File: src/rtl/p_array_pkg.sv
// Shared definitions for the 4-lane processor array drain side.
// Latency: n/a (types, constants and a helper function only).
// Backpressure: n/a.
//
// Contents:
//   LP_N_LANES / LP_DATA_W : default lane count and lane result width
//   lane_idx_t             : lane index (0 = P1)
//   coll_state_t           : result-collector FSM states
//   clamp_lanes()          : MAT_SIZE -> number of active lanes (0..N_LANES)
package p_array_pkg;

   localparam int LP_N_LANES = 4;
   localparam int LP_DATA_W  = 16;

   typedef logic [1:0] lane_idx_t;

   typedef enum logic [1:0] {
      ST_IDLE = 2'd0,
      ST_WAIT = 2'd1,
      ST_SEND = 2'd2,
      ST_DONE = 2'd3
   } coll_state_t;

   // MAT_SIZE is 4 bits wide but the array only has LP_N_LANES lanes, so
   // anything larger is treated as "all lanes".
   function automatic logic [2:0] clamp_lanes(input logic [3:0] mat_size);
      if (mat_size > 4'(LP_N_LANES)) begin
         return 3'(LP_N_LANES);
      end
      return mat_size[2:0];
   endfunction

endpackage

File: src/rtl/p_lane_hold.sv
// Per-lane result holding register with a full flag and overflow detect.
// Latency: capture pulse -> o_full/o_data updated after one edge.
// Backpressure: none; a capture while full (and not being cleared) is dropped and flagged on o_ovf.
//
// Ports:
//   clk, rst      : clock, async active-low reset
//   i_flush       : synchronous clear of data and full flag (session abort)
//   i_lane_en     : lane participates in the current session and capture is allowed
//   i_capture     : one-cycle completion pulse from the lane
//   i_clear       : collector is taking the held result on this edge
//   i_data        : lane result
//   o_data/o_full : held result and its valid flag
//   o_ovf         : combinational, a capture is being dropped on this edge
module p_lane_hold
   import p_array_pkg::*;
#(
   parameter int DATA_W = LP_DATA_W
)
(
   input  logic              clk,
   input  logic              rst,
   input  logic              i_flush,
   input  logic              i_lane_en,
   input  logic              i_capture,
   input  logic              i_clear,
   input  logic [DATA_W-1:0] i_data,
   output logic [DATA_W-1:0] o_data,
   output logic              o_full,
   output logic              o_ovf
);

   logic [DATA_W-1:0] r_data;
   logic              r_full;
   logic              w_cap_ok;

   // A new result fits if the slot is empty, or if the current one is being
   // taken by the collector on this very edge.
   assign w_cap_ok = i_lane_en & i_capture & (~r_full | i_clear);
   assign o_ovf    = i_lane_en & i_capture & r_full & ~i_clear;

   always_ff @(posedge clk or negedge rst) begin
      if (!rst) begin
         r_data <= '0;
         r_full <= 1'b0;
      end else if (i_flush) begin
         r_data <= '0;
         r_full <= 1'b0;
      end else if (w_cap_ok) begin
         r_data <= i_data;
         r_full <= 1'b1;
      end else if (i_clear) begin
         r_full <= 1'b0;
      end
   end

   assign o_data = r_data;
   assign o_full = r_full;

endmodule

File: src/rtl/p_result_collect.sv
// Collects per-lane results and serialises them in lane order onto one valid/ready stream.
// Latency: lane pulse at edge N (lane being waited on) -> OUT_VALID from edge N+2; at best one result per 2 cycles.
// Backpressure: OUT_DATA/OUT_IDX held stable while OUT_VALID & !OUT_READY; lanes buffer one result each.
//
// Ports:
//   clk, rst            : clock, async active-low reset
//   Enable              : session enable; low clears everything on the next edge
//   MAT_SIZE            : number of active lanes, sampled when leaving IDLE
//   RES_VALID/RES_DATA  : per-lane completion pulse and result (lane i at [i*DATA_W +: DATA_W])
//   OUT_DATA/OUT_IDX    : serialised result and its lane index
//   OUT_VALID/OUT_READY : output handshake
//   DONE                : all active lanes delivered (held until Enable low)
//   OVF_ERR             : sticky, a lane result was dropped because its slot was still occupied
module p_result_collect
   import p_array_pkg::*;
#(
   parameter int N_LANES = LP_N_LANES,
   parameter int DATA_W  = LP_DATA_W
)
(
   input  logic                      clk,
   input  logic                      rst,
   input  logic                      Enable,
   input  logic [3:0]                MAT_SIZE,
   input  logic [N_LANES-1:0]        RES_VALID,
   input  logic [N_LANES*DATA_W-1:0] RES_DATA,
   output logic [DATA_W-1:0]         OUT_DATA,
   output logic [1:0]                OUT_IDX,
   output logic                      OUT_VALID,
   input  logic                      OUT_READY,
   output logic                      DONE,
   output logic                      OVF_ERR
);

   coll_state_t       r_state;
   coll_state_t       w_next_state;
   logic [2:0]        r_cnt;
   lane_idx_t         r_idx;
   logic [DATA_W-1:0] r_out_data;
   lane_idx_t         r_out_idx;
   logic              r_out_valid;
   logic              r_done;
   logic              r_ovf;

   logic [2:0]        w_cnt_new;
   logic              w_active;
   logic              w_last;
   logic              w_take;
   logic              w_idx_inc;
   logic [N_LANES-1:0] w_lane_en;
   logic [N_LANES-1:0] w_clear;
   logic [N_LANES-1:0] w_full;
   logic [N_LANES-1:0] w_ovf;
   logic [DATA_W-1:0]  w_hold [N_LANES];

   assign w_cnt_new = clamp_lanes(MAT_SIZE);

   // Lanes only capture while the collector is actually draining; in IDLE
   // the lane count is not known yet and in DONE late pulses are ignored.
   assign w_active  = (r_state == ST_WAIT) || (r_state == ST_SEND);

   // r_cnt >= 1 whenever the FSM can be in SEND, so the subtraction is safe.
   assign w_last    = ({1'b0, r_idx} == (r_cnt - 3'd1));

   //---------------------------------------------------------------------
   // Per-lane holding registers
   //---------------------------------------------------------------------
   for (genvar g = 0; g < N_LANES; g++) begin : g_lane
      assign w_lane_en[g] = w_active & (3'(g) < r_cnt);
      assign w_clear[g]   = w_take & (r_idx == lane_idx_t'(g));

      p_lane_hold #(
         .DATA_W (DATA_W)
      ) u_hold (
         .clk       (clk),
         .rst       (rst),
         .i_flush   (~Enable),
         .i_lane_en (w_lane_en[g]),
         .i_capture (RES_VALID[g]),
         .i_clear   (w_clear[g]),
         .i_data    (RES_DATA[g*DATA_W +: DATA_W]),
         .o_data    (w_hold[g]),
         .o_full    (w_full[g]),
         .o_ovf     (w_ovf[g])
      );
   end

   //---------------------------------------------------------------------
   // FSM next state
   //---------------------------------------------------------------------
   always_comb begin
      w_next_state = r_state;
      w_take       = 1'b0;
      w_idx_inc    = 1'b0;
      case (r_state)
         ST_IDLE: begin
            w_next_state = (w_cnt_new == 3'd0) ? ST_DONE : ST_WAIT;
         end
         ST_WAIT: begin
            if (w_full[r_idx]) begin
               w_next_state = ST_SEND;
               w_take       = 1'b1;
            end
         end
         ST_SEND: begin
            // OUT_VALID is high for the whole of SEND, so READY alone
            // completes the handshake here.
            if (OUT_READY) begin
               if (w_last) begin
                  w_next_state = ST_DONE;
               end else begin
                  w_next_state = ST_WAIT;
                  w_idx_inc    = 1'b1;
               end
            end
         end
         ST_DONE: begin
            w_next_state = ST_DONE;
         end
         default: begin
            w_next_state = ST_IDLE;
         end
      endcase
      if (!Enable) begin
         w_next_state = ST_IDLE;
         w_take       = 1'b0;
         w_idx_inc    = 1'b0;
      end
   end

   //---------------------------------------------------------------------
   // State, index and output registers
   //---------------------------------------------------------------------
   always_ff @(posedge clk or negedge rst) begin
      if (!rst) begin
         r_state     <= ST_IDLE;
         r_cnt       <= '0;
         r_idx       <= '0;
         r_out_data  <= '0;
         r_out_idx   <= '0;
         r_out_valid <= 1'b0;
         r_done      <= 1'b0;
         r_ovf       <= 1'b0;
      end else if (!Enable) begin
         // Abort: in-flight output is dropped without a handshake.
         r_state     <= ST_IDLE;
         r_cnt       <= '0;
         r_idx       <= '0;
         r_out_data  <= '0;
         r_out_idx   <= '0;
         r_out_valid <= 1'b0;
         r_done      <= 1'b0;
         r_ovf       <= 1'b0;
      end else begin
         r_state <= w_next_state;
         if (r_state == ST_IDLE) begin
            r_cnt <= w_cnt_new;
         end
         if (w_take) begin
            r_out_data <= w_hold[r_idx];
            r_out_idx  <= r_idx;
         end
         if (w_idx_inc) begin
            r_idx <= r_idx + 2'd1;
         end
         // Decoding the next state keeps OUT_VALID/DONE registered yet
         // exactly aligned with the state register.
         r_out_valid <= (w_next_state == ST_SEND);
         r_done      <= (w_next_state == ST_DONE);
         if (|w_ovf) begin
            r_ovf <= 1'b1;
         end
      end
   end

   assign OUT_DATA  = r_out_data;
   assign OUT_IDX   = r_out_idx;
   assign OUT_VALID = r_out_valid;
   assign DONE      = r_done;
   assign OVF_ERR   = r_ovf;

endmodule

File: config.mk
export PLATFORM = ihp-sg13g2
export DESIGN_NAME = p_result_collect
export DESIGN_NICKNAME = d
export VERILOG_FILES = /design/src/rtl/p_array_pkg.sv /design/src/rtl/p_lane_hold.sv /design/src/rtl/p_result_collect.sv
export SDC_FILE = /design/constraint.sdc
export NUM_CORES = 1
export LEC_CHECK = 0
export BUFFER_PORTS_ARGS = -buffer_cell sg13g2_buf_4
export CELL_PAD_IN_SITES_DETAIL_PLACEMENT = 0
export CELL_PAD_IN_SITES_GLOBAL_PLACEMENT = 1
export CORE_AREA = 20 20 151 167
export CTS_CLUSTER_DIAMETER = 150
export DETAILED_ROUTE_END_ITERATION = 7
export DIE_AREA = 0 0 171 187
export MAX_ROUTING_LAYER = Metal4
export PLACE_DENSITY = 0.88
export SYNTH_ARGS = -nofsm -noshare
export SYNTH_HDL_FRONTEND = slang
export SYNTH_SLANG_ARGS = --single-unit
File: constraint.sdc
create_clock -name clk -period 3.7 [get_ports clk]
set_clock_uncertainty 0.1 [all_clocks]
set_input_delay 0.185 -clock clk [delete_from_list [all_inputs] [get_ports clk]]
set_output_delay 0.185 -clock clk [all_outputs]
set_load 0.005 [all_outputs]
==> summary.md, run 1 <==
| Metric | Value |
|---|---|
| Status | complete, but fails checks |
| Failing checks | fanout limit |
| Max Freq | 511 MHz |
| Hold bufs inserted after CTS | 38 |
| Synth Instances | 402 |
| Tightest Hold Check Type | in2reg |
| Cells taking the most area after synthesis | dfrbpq_1, mux4_1, mux2_1 |
| Root Buffer Master | buf_8 |
| Worst-path maximum fanout | 8 |
| Sort of element at the start of the critical path | flop |
| Unrepaired setup endpoints after global routing | false |
| Metal4 wirelength from detailed routing | 388 um |
| Maximum ir drop on the vdd rail | 7790 uV |
| Tot Pwr | 2.59 mW |
| Synthesis warning total | 1 |
| Overall global routing resource usage | 10.7% |
| Worst slew margin | 85.9% |
| Number of nets produced by synthesis | 478 |
| Post-CTS Repair Setup Buffers | 0 |
| Number of placed I/O pins | 97 |
| Final total negative setup slack | 0 ns |
| Starting utilization of the core area | 44.3% |
| Hold violation total from the final report | 0 |
| Vias in the first global route | 3738 |
| Count of TritonRoute iterations in the first routing pass | 4 |
| Data arrival, critical path | 2.04 ns |
| Worst Path Required | 3.78 ns |
| Synth Area per Inst | 20.7 sq um |
| Global-route wire length before repair | 26800 um |
| Maximum clock path buffer count | 2 |
| Final ANT Viol Nets | 0 |
| Detailed-route wire length per cell | 31.0 um |
| Die Span Y | 187 um |
| Antenna diode count | 0 |
| TritonCTS Buffers | 17 |
| Metal3 routed wirelength | 7490 um |
| Number of distinct library cells after synthesis | 32 |
| Pin count of the biggest net entering global routing | 17 |
| Count of pins over their slew limit | 0 |
| Area of the die | 32000 sq um |
| Placeable core area | 18800 sq um |
| Part of the Yosys area used for sequential elements | 56.6% |
| Final net count | 649 |
| Count of clock tree sinks | 96 |
| Share of the synthesized area in the top cell type | 56.6% |
| Total global routing overflow | 0 |
| Sum of routed wire segments on Metal2 | 9790 um |
| Total length of routed wires | 17700 um |
| Floorplan row count | 38 |
| Flip-flop and latch count after synthesis | 96 |
| Max-cap violation count | 0 |
| # H-tree levels | 4 |
| Highest-count cells in the layout ignoring fill and taps | dfrbpq_1, buf_4, inv_1 |
| Global placement routability congestion | 0.671 |
| Most common flop cell mapped by yosys | dfrbpq_1 |
| Antenna violations before repair | 0 |
| Clock latency at the later pin of the worst-skew pair | 0.30 ns |
| Ratio of cells with drive above 1 in the final layout | 21.7% |
| Resize count post-CTS | 0 |
| Number of max-fanout violations in the final report | 1 |
| Power per standard cell area | 235 nW/um^2 |
| Actual transition at the worst max-transition pin | 0.353 ns |
| Number of tapcells | 0 |
| Final period util | 52.9% |
| Port Buffers | 96 |
| Min Tclk post-route | 1.96 ns |
| Sum of net half-perimeters after detailed placement | 14100 um |
| CP Capture Type | flop |
| Cell area after synthesis | 8310 sq um |
| Vias post-DR | 3481 |
| Register clock-pin slew on the reported worst setup and hold paths | 0.03 ns |
| Number of vias per cell | 6.10 |
| Final setup viols | 0 |
| Post-route DRC | 0 |
| Standby leakage power | 574 nW |
| Area leader, netlist | dfrbpq_1 |
| Layout overhead on the synthesized area | 32.6% |
| Starting DRC count in detailed routing | 179 |
| Clock tree from TritonCTS | built |
| Worst setup path class | reg2reg |
| Horizontal die dimension | 171 um |
[flip-flops by register name, indices dropped and copies added, names as in the netlist]
name                  cells
r_cnt                     3
g_lane.u_hold.o_data     64
OUT_DATA                 16
r_idx                     2
r_state                   2
OUT_VALID                 1
OUT_IDX                   2
g_lane.u_hold.o_full      4
DONE                      1
OVF_ERR                   1
[synthesized netlist by cell type, types with 5 or more instances]
library cell	number
nand2_1	22
mux2_1	27
nor2_1	8
buf_2	10
buf_8	5
o21ai_1	21
mux4_1	17
a22oi_1	35
dfrbpq_1	96
nand3_1	7
inv_1	55
mux2_2	6
nand2b_1	8
and2_1	32
buf_1	10
a21oi_1	11
[where the power goes]
group,switching [mW],internal [mW]
Sequential,0.0133,1.45
Clock,0.299,0.647
Combinational,0.0760,0.112
[metrics by stage]
step	utilization (%)	setup slack [ns]	cell area, sq um	instances	hold slack (ns)
final	58.7	1.74	11000	571	0.0456
after global routing	58.7	1.61	11000	571	0.0265
after CTS	58.7	1.73	11000	571	0.0193
after detailed placement	51.4	1.74	9650	516	0.179
after global placement	51.4	1.83	9650	516	0.175
after floorplan	-	2.36	8310	402	0.162
[cells by family after synthesis]
family | count (synthesis) | share of synthesized area (%)
buffers and inverters | 83 | 8.26
xor gates and xnor gates | 3 | 0.524
muxes | 50 | 15.1
and+or+nand+nor | 96 | 10.2
DFF | 96 | 56.6
AOI/OAI and AO/OA | 74 | 9.20
[routing by layer]
metal / global-route usage [%] / vias to the layer above / share of wire [%]
Metal1: - / 1812 / -
Metal2: 20.1 / 1609 / 55
Metal3: 11.6 / 60 / 42
Metal4: 0 / 0 / 2.2
Metal5: - / - / 0
[cell type report]
type / count / area [sq um]
clock buffer: 17 / 749
fill: 947 / 7740
inverter: 55 / 299
multi-input combinational: 223 / 2920
sequential: 96 / 4700
timing repair buffer: 180 / 2350
[path summary, 6_finish.rpt]
path	startpoint	cells past startpoint	to	slack, ns
min in group asynchronous	rst	2	r_cnt[2]	0.37
max reg2reg	r_idx[0]	8	g_lane[1].u_hold.o_data[10]	1.74
min reg2reg	g_lane[3].u_hold.o_data[5]	2	g_lane[3].u_hold.o_data[5]	0.18
max	r_idx[0]	8	g_lane[1].u_hold.o_data[10]	1.74
max in group asynchronous	rst	6	g_lane[3].u_hold.o_data[5]	2.16
min	OUT_READY	3	OUT_VALID	0.05
[critical path: stages (launching register included)]
cell and delay, ns:
dfrbpq_1 0.23, buf_1 0.31, nand2b_1 0.12, o21ai_1 0.17, nand2b_1 0.26, buf_1 0.21, buf_1 0.19, mux2_1 0.17
and2_1 0.08
Power figures use the tool's default switching activity.
==> run 2, diff against run 1 <==
--- a/config.mk
+++ b/config.mk
@@ -5,15 +5,16 @@
 export SDC_FILE = /design/constraint.sdc
 export NUM_CORES = 1
 export LEC_CHECK = 0
+export ABC_AREA = 1
 export BUFFER_PORTS_ARGS = -buffer_cell sg13g2_buf_4
 export CELL_PAD_IN_SITES_DETAIL_PLACEMENT = 0
 export CELL_PAD_IN_SITES_GLOBAL_PLACEMENT = 1
-export CORE_AREA = 20 20 151 167
+export CORE_AREA = 20 20 152 168
 export CTS_CLUSTER_DIAMETER = 150
 export DETAILED_ROUTE_END_ITERATION = 7
-export DIE_AREA = 0 0 171 187
+export DIE_AREA = 0 0 172 188
 export MAX_ROUTING_LAYER = Metal4
-export PLACE_DENSITY = 0.88
+export PLACE_DENSITY = 0.87
 export SYNTH_ARGS = -nofsm -noshare
 export SYNTH_HDL_FRONTEND = slang
 export SYNTH_SLANG_ARGS = --single-unit
==> constraint.sdc (replaced) <==
create_clock -name clk -period 2.05 [get_ports clk]
set_clock_uncertainty 0.1 [all_clocks]
set_input_delay 0.1025 -clock clk [delete_from_list [all_inputs] [get_ports clk]]
set_output_delay 0.1025 -clock clk [all_outputs]
set_load 0.005 [all_outputs]
==> run 2 against run 1 <==
Compared with the run above:
- the flow still finishes with violations (fanout limit)
- cell count up 24%
- critical path type unchanged
- sequential share of layout area decreased by 2.3 points
- highest routed layer unchanged
- largest cell class unchanged
- sequential power up 86%
- routed wire length up 6.8%
==> summary.md, run 2 <==
| Metric | Value |
|---|---|
| Count of clock tree sinks | 96 |
| Vias in the first global route | 4356 |
| Worst Path Required | 2.12 ns |
| Number of tapcells | 0 |
| Unrepaired setup endpoints after global routing | false |
| Fillcell total | 949 |
| Area leader, netlist | dfrbpq_1 |
| Max Freq | 540 MHz |
| Final ANT Viol Nets | 0 |
| Most common flop cell mapped by yosys | dfrbpq_1 |
| Antenna diode count | 0 |
| Die Span Y | 188 um |
| Post-route DRC | 0 |
| Placeable core area | 18900 sq um |
| Final setup viols | 0 |
| Cells taking the most area after synthesis | dfrbpq_1, nand2_1, o21ai_1 |
| Hold violation total from the final report | 0 |
| Sort of element at the start of the critical path | flop |
| Area of the die | 32300 sq um |
| Start point of the critical path | r_idx[1] |
| Data arrival, critical path | 1.92 ns |
| Worst-path maximum fanout | 7 |
| Clock latency at the later pin of the worst-skew pair | 0.29 ns |
| Flop2flop setup slack | 0.20 ns |
| Power per standard cell area | 413 nW/um^2 |
| Worst hold margin | 0.0311 ns |
| Clock tree from TritonCTS | built |
| Total global routing overflow | 0 |
| Final net count | 787 |
| Detailed-route wire length per cell | 26.6 um |
| Synth Instances | 481 |
| Non-filler cells in the finished layout | 709 |
| Antenna violations before repair | 0 |
| Part of the Yosys area used for sequential elements | 58.7% |
| TritonCTS Buffers | 17 |
| Number of flip-flops under the largest register name | 64 |
| Synth Area per Inst | 16.7 sq um |
| Horizontal die dimension | 172 um |
| Count of pins over their slew limit | 0 |
| Layout overhead on the synthesized area | 45.4% |
| Global placement routability congestion | 0.679 |
| Worst slew margin | 87.5% |
| Dominant cell by count in the synthesized netlist | nand2_1 |
| Final period util | 90.3% |
| Actual transition at the worst max-transition pin | 0.312 ns |
| Min Tclk post-route | 1.85 ns |
| Placed insts | 607 |
| Worst reg2reg path endpoint | g_lane[2].u_hold.o_data[13] |
| Starting utilization of the core area | 42.4% |
| Most common cell after layout, fill and taps aside | nand2_1 |
| Failing checks | fanout limit |
| Tightest Hold Check Type | in2reg |
| Overall global routing resource usage | 11.1% |
| Maximum clock path buffer count | 2 |
| Number of vias per cell | 5.82 |
| Cell area after synthesis | 8010 sq um |
| # H-tree levels | 4 |
| Port Buffers | 96 |
| Highest-count cells in the layout ignoring fill and taps | nand2_1, buf_4, dfrbpq_1 |
| Pin count of the biggest net entering global routing | 17 |
| Vias post-DR | 4125 |
| Leading cell types by count after synthesis | nand2_1, dfrbpq_1, o21ai_1 |
| Final total negative setup slack | 0 ns |
| Ratio of cells with drive above 1 in the final layout | 19.5% |
| Status | complete, but fails checks |
| Maximum ir drop on the vdd rail | 4570 uV |
| CP Capture Type | flop |
| Floorplan row count | 38 |
| Worst setup path class | reg2reg |
| Critical R2R Launch | r_idx[1] |
| Total length of routed wires | 18900 um |
| Synthesis warning total | 1 |
| Share of the synthesized area in the top cell type | 58.7% |
| Number of distinct library cells after synthesis | 24 |
| Global-route wire length before repair | 29400 um |
| Number of nets produced by synthesis | 557 |
| Count of TritonRoute iterations in the first routing pass | 5 |
| FF-to-FF path depth | 13 |
| Number of placed I/O pins | 97 |
| Sum of net half-perimeters after detailed placement | 14300 um |
| Standby leakage power | 552 nW |
| Starting DRC count in detailed routing | 264 |
| Register clock-pin slew on the reported worst setup and hold paths | 0.03 ns |
| Number of max-fanout violations in the final report | 1 |
| Root Buffer Master | buf_8 |
| Flip-flop and latch count after synthesis | 96 |
| Crit path capture | g_lane[2].u_hold.o_data[13] |
| Max-cap violation count | 0 |
-- run 2: power breakdown --
group / internal (mW) / switching (mW) / total (mW)
clock network: 1.17 / 0.541 / 1.71
logic: 0.224 / 0.179 / 0.403
registers: 2.66 / 0.0456 / 2.71
total: 4.05 / 0.766 / 4.82
-- run 2: logic make-up (layout without fill, tap and decap cells) --
group | Yosys count | count (layout) | synth area share, %
XOR/XNOR | 3 | 3 | 0.544
flip-flops | 96 | 96 | 58.7
buffers and inverters | 77 | 305 | 6.55
AND/OR/NAND/NOR | 155 | 155 | 15.7
multiplexers | 1 | 1 | 0.226
AO/OA/AOI/OAI | 149 | 149 | 18.3
-- run 2: critical path, stage by stage (launching register included) --
cell and delay, ns:
dfrbpq_1 0.24, nor2_2 0.15, nand2_2 0.06, nand2_1 0.04
nor2_1 0.05, nor2b_2 0.11, nand3_1 0.12, nand2_1 0.08
nand2_2 0.07, nor2_2 0.10, buf_2 0.14, nand2_2 0.05
o21ai_1 0.05, dlygate4sd3_1 0.39
-- run 2: worst min-delay path by stage --
stage | start | end | slack, ns | cells past startpoint
2_1_floorplan | rst | DONE | 0.1 | 0
3_3_place_gp | RES_DATA[40] | g_lane[2].u_hold.o_data[8] | 0.16 | 3
3_5_place_dp | RES_DATA[44] | g_lane[2].u_hold.o_data[12] | 0.17 | 3
4_1_cts | MAT_SIZE[3] | r_cnt[2] | 0.02 | 4
5_1_grt | MAT_SIZE[3] | r_cnt[2] | 0.05 | 4
6_report | MAT_SIZE[3] | r_cnt[2] | 0.03 | 4
-- run 2: area by class of cell --
cell class	count	area, sq um	area share [%]
repair buffers	236	3130	26.9
multi-input cells	308	2790	23.9
flip-flops and latches	96	4700	40.4
inverters	52	283	2.43
clock buffers	17	749	6.43
-- run 2: what timing repair did --
action                                  CTS  global route
setup buffers                             0             7
endpoints found under the setup margin    0             3
resized for setup                         0             1
hold endpoints to repair                 77             0
hold buffers                             78             0
-- run 2: stage by stage --
| step | util, % | worst slack (ns) | cell area, sq um | power, mW |
|---|---|---|---|---|
| 2_1_floorplan | - | 0.677 | 8010 | 2.85 |
| 3_3_place_gp | 50.7 | 0.401 | 9580 | 3.03 |
| 3_5_place_dp | 50.7 | 0.346 | 9580 | 3.03 |
| 4_1_cts | 61.4 | 0.102 | 11600 | 4.83 |
| 5_1_grt | 61.7 | 0.0325 | 11700 | 4.95 |
| 6_report | 61.7 | 0.199 | 11700 | 4.82 |
-- run 2: routing by layer --
metal / track usage (%) / vias to the layer above / share of wire [%] / wire (um)
Metal1: - / 2142 / - / -
Metal2: 20.1 / 1888 / 53 / 10100
Metal3: 12.4 / 95 / 43 / 8160
Metal4: 0.287 / 0 / 3.4 / 651
Metal5: - / - / 0 / 0
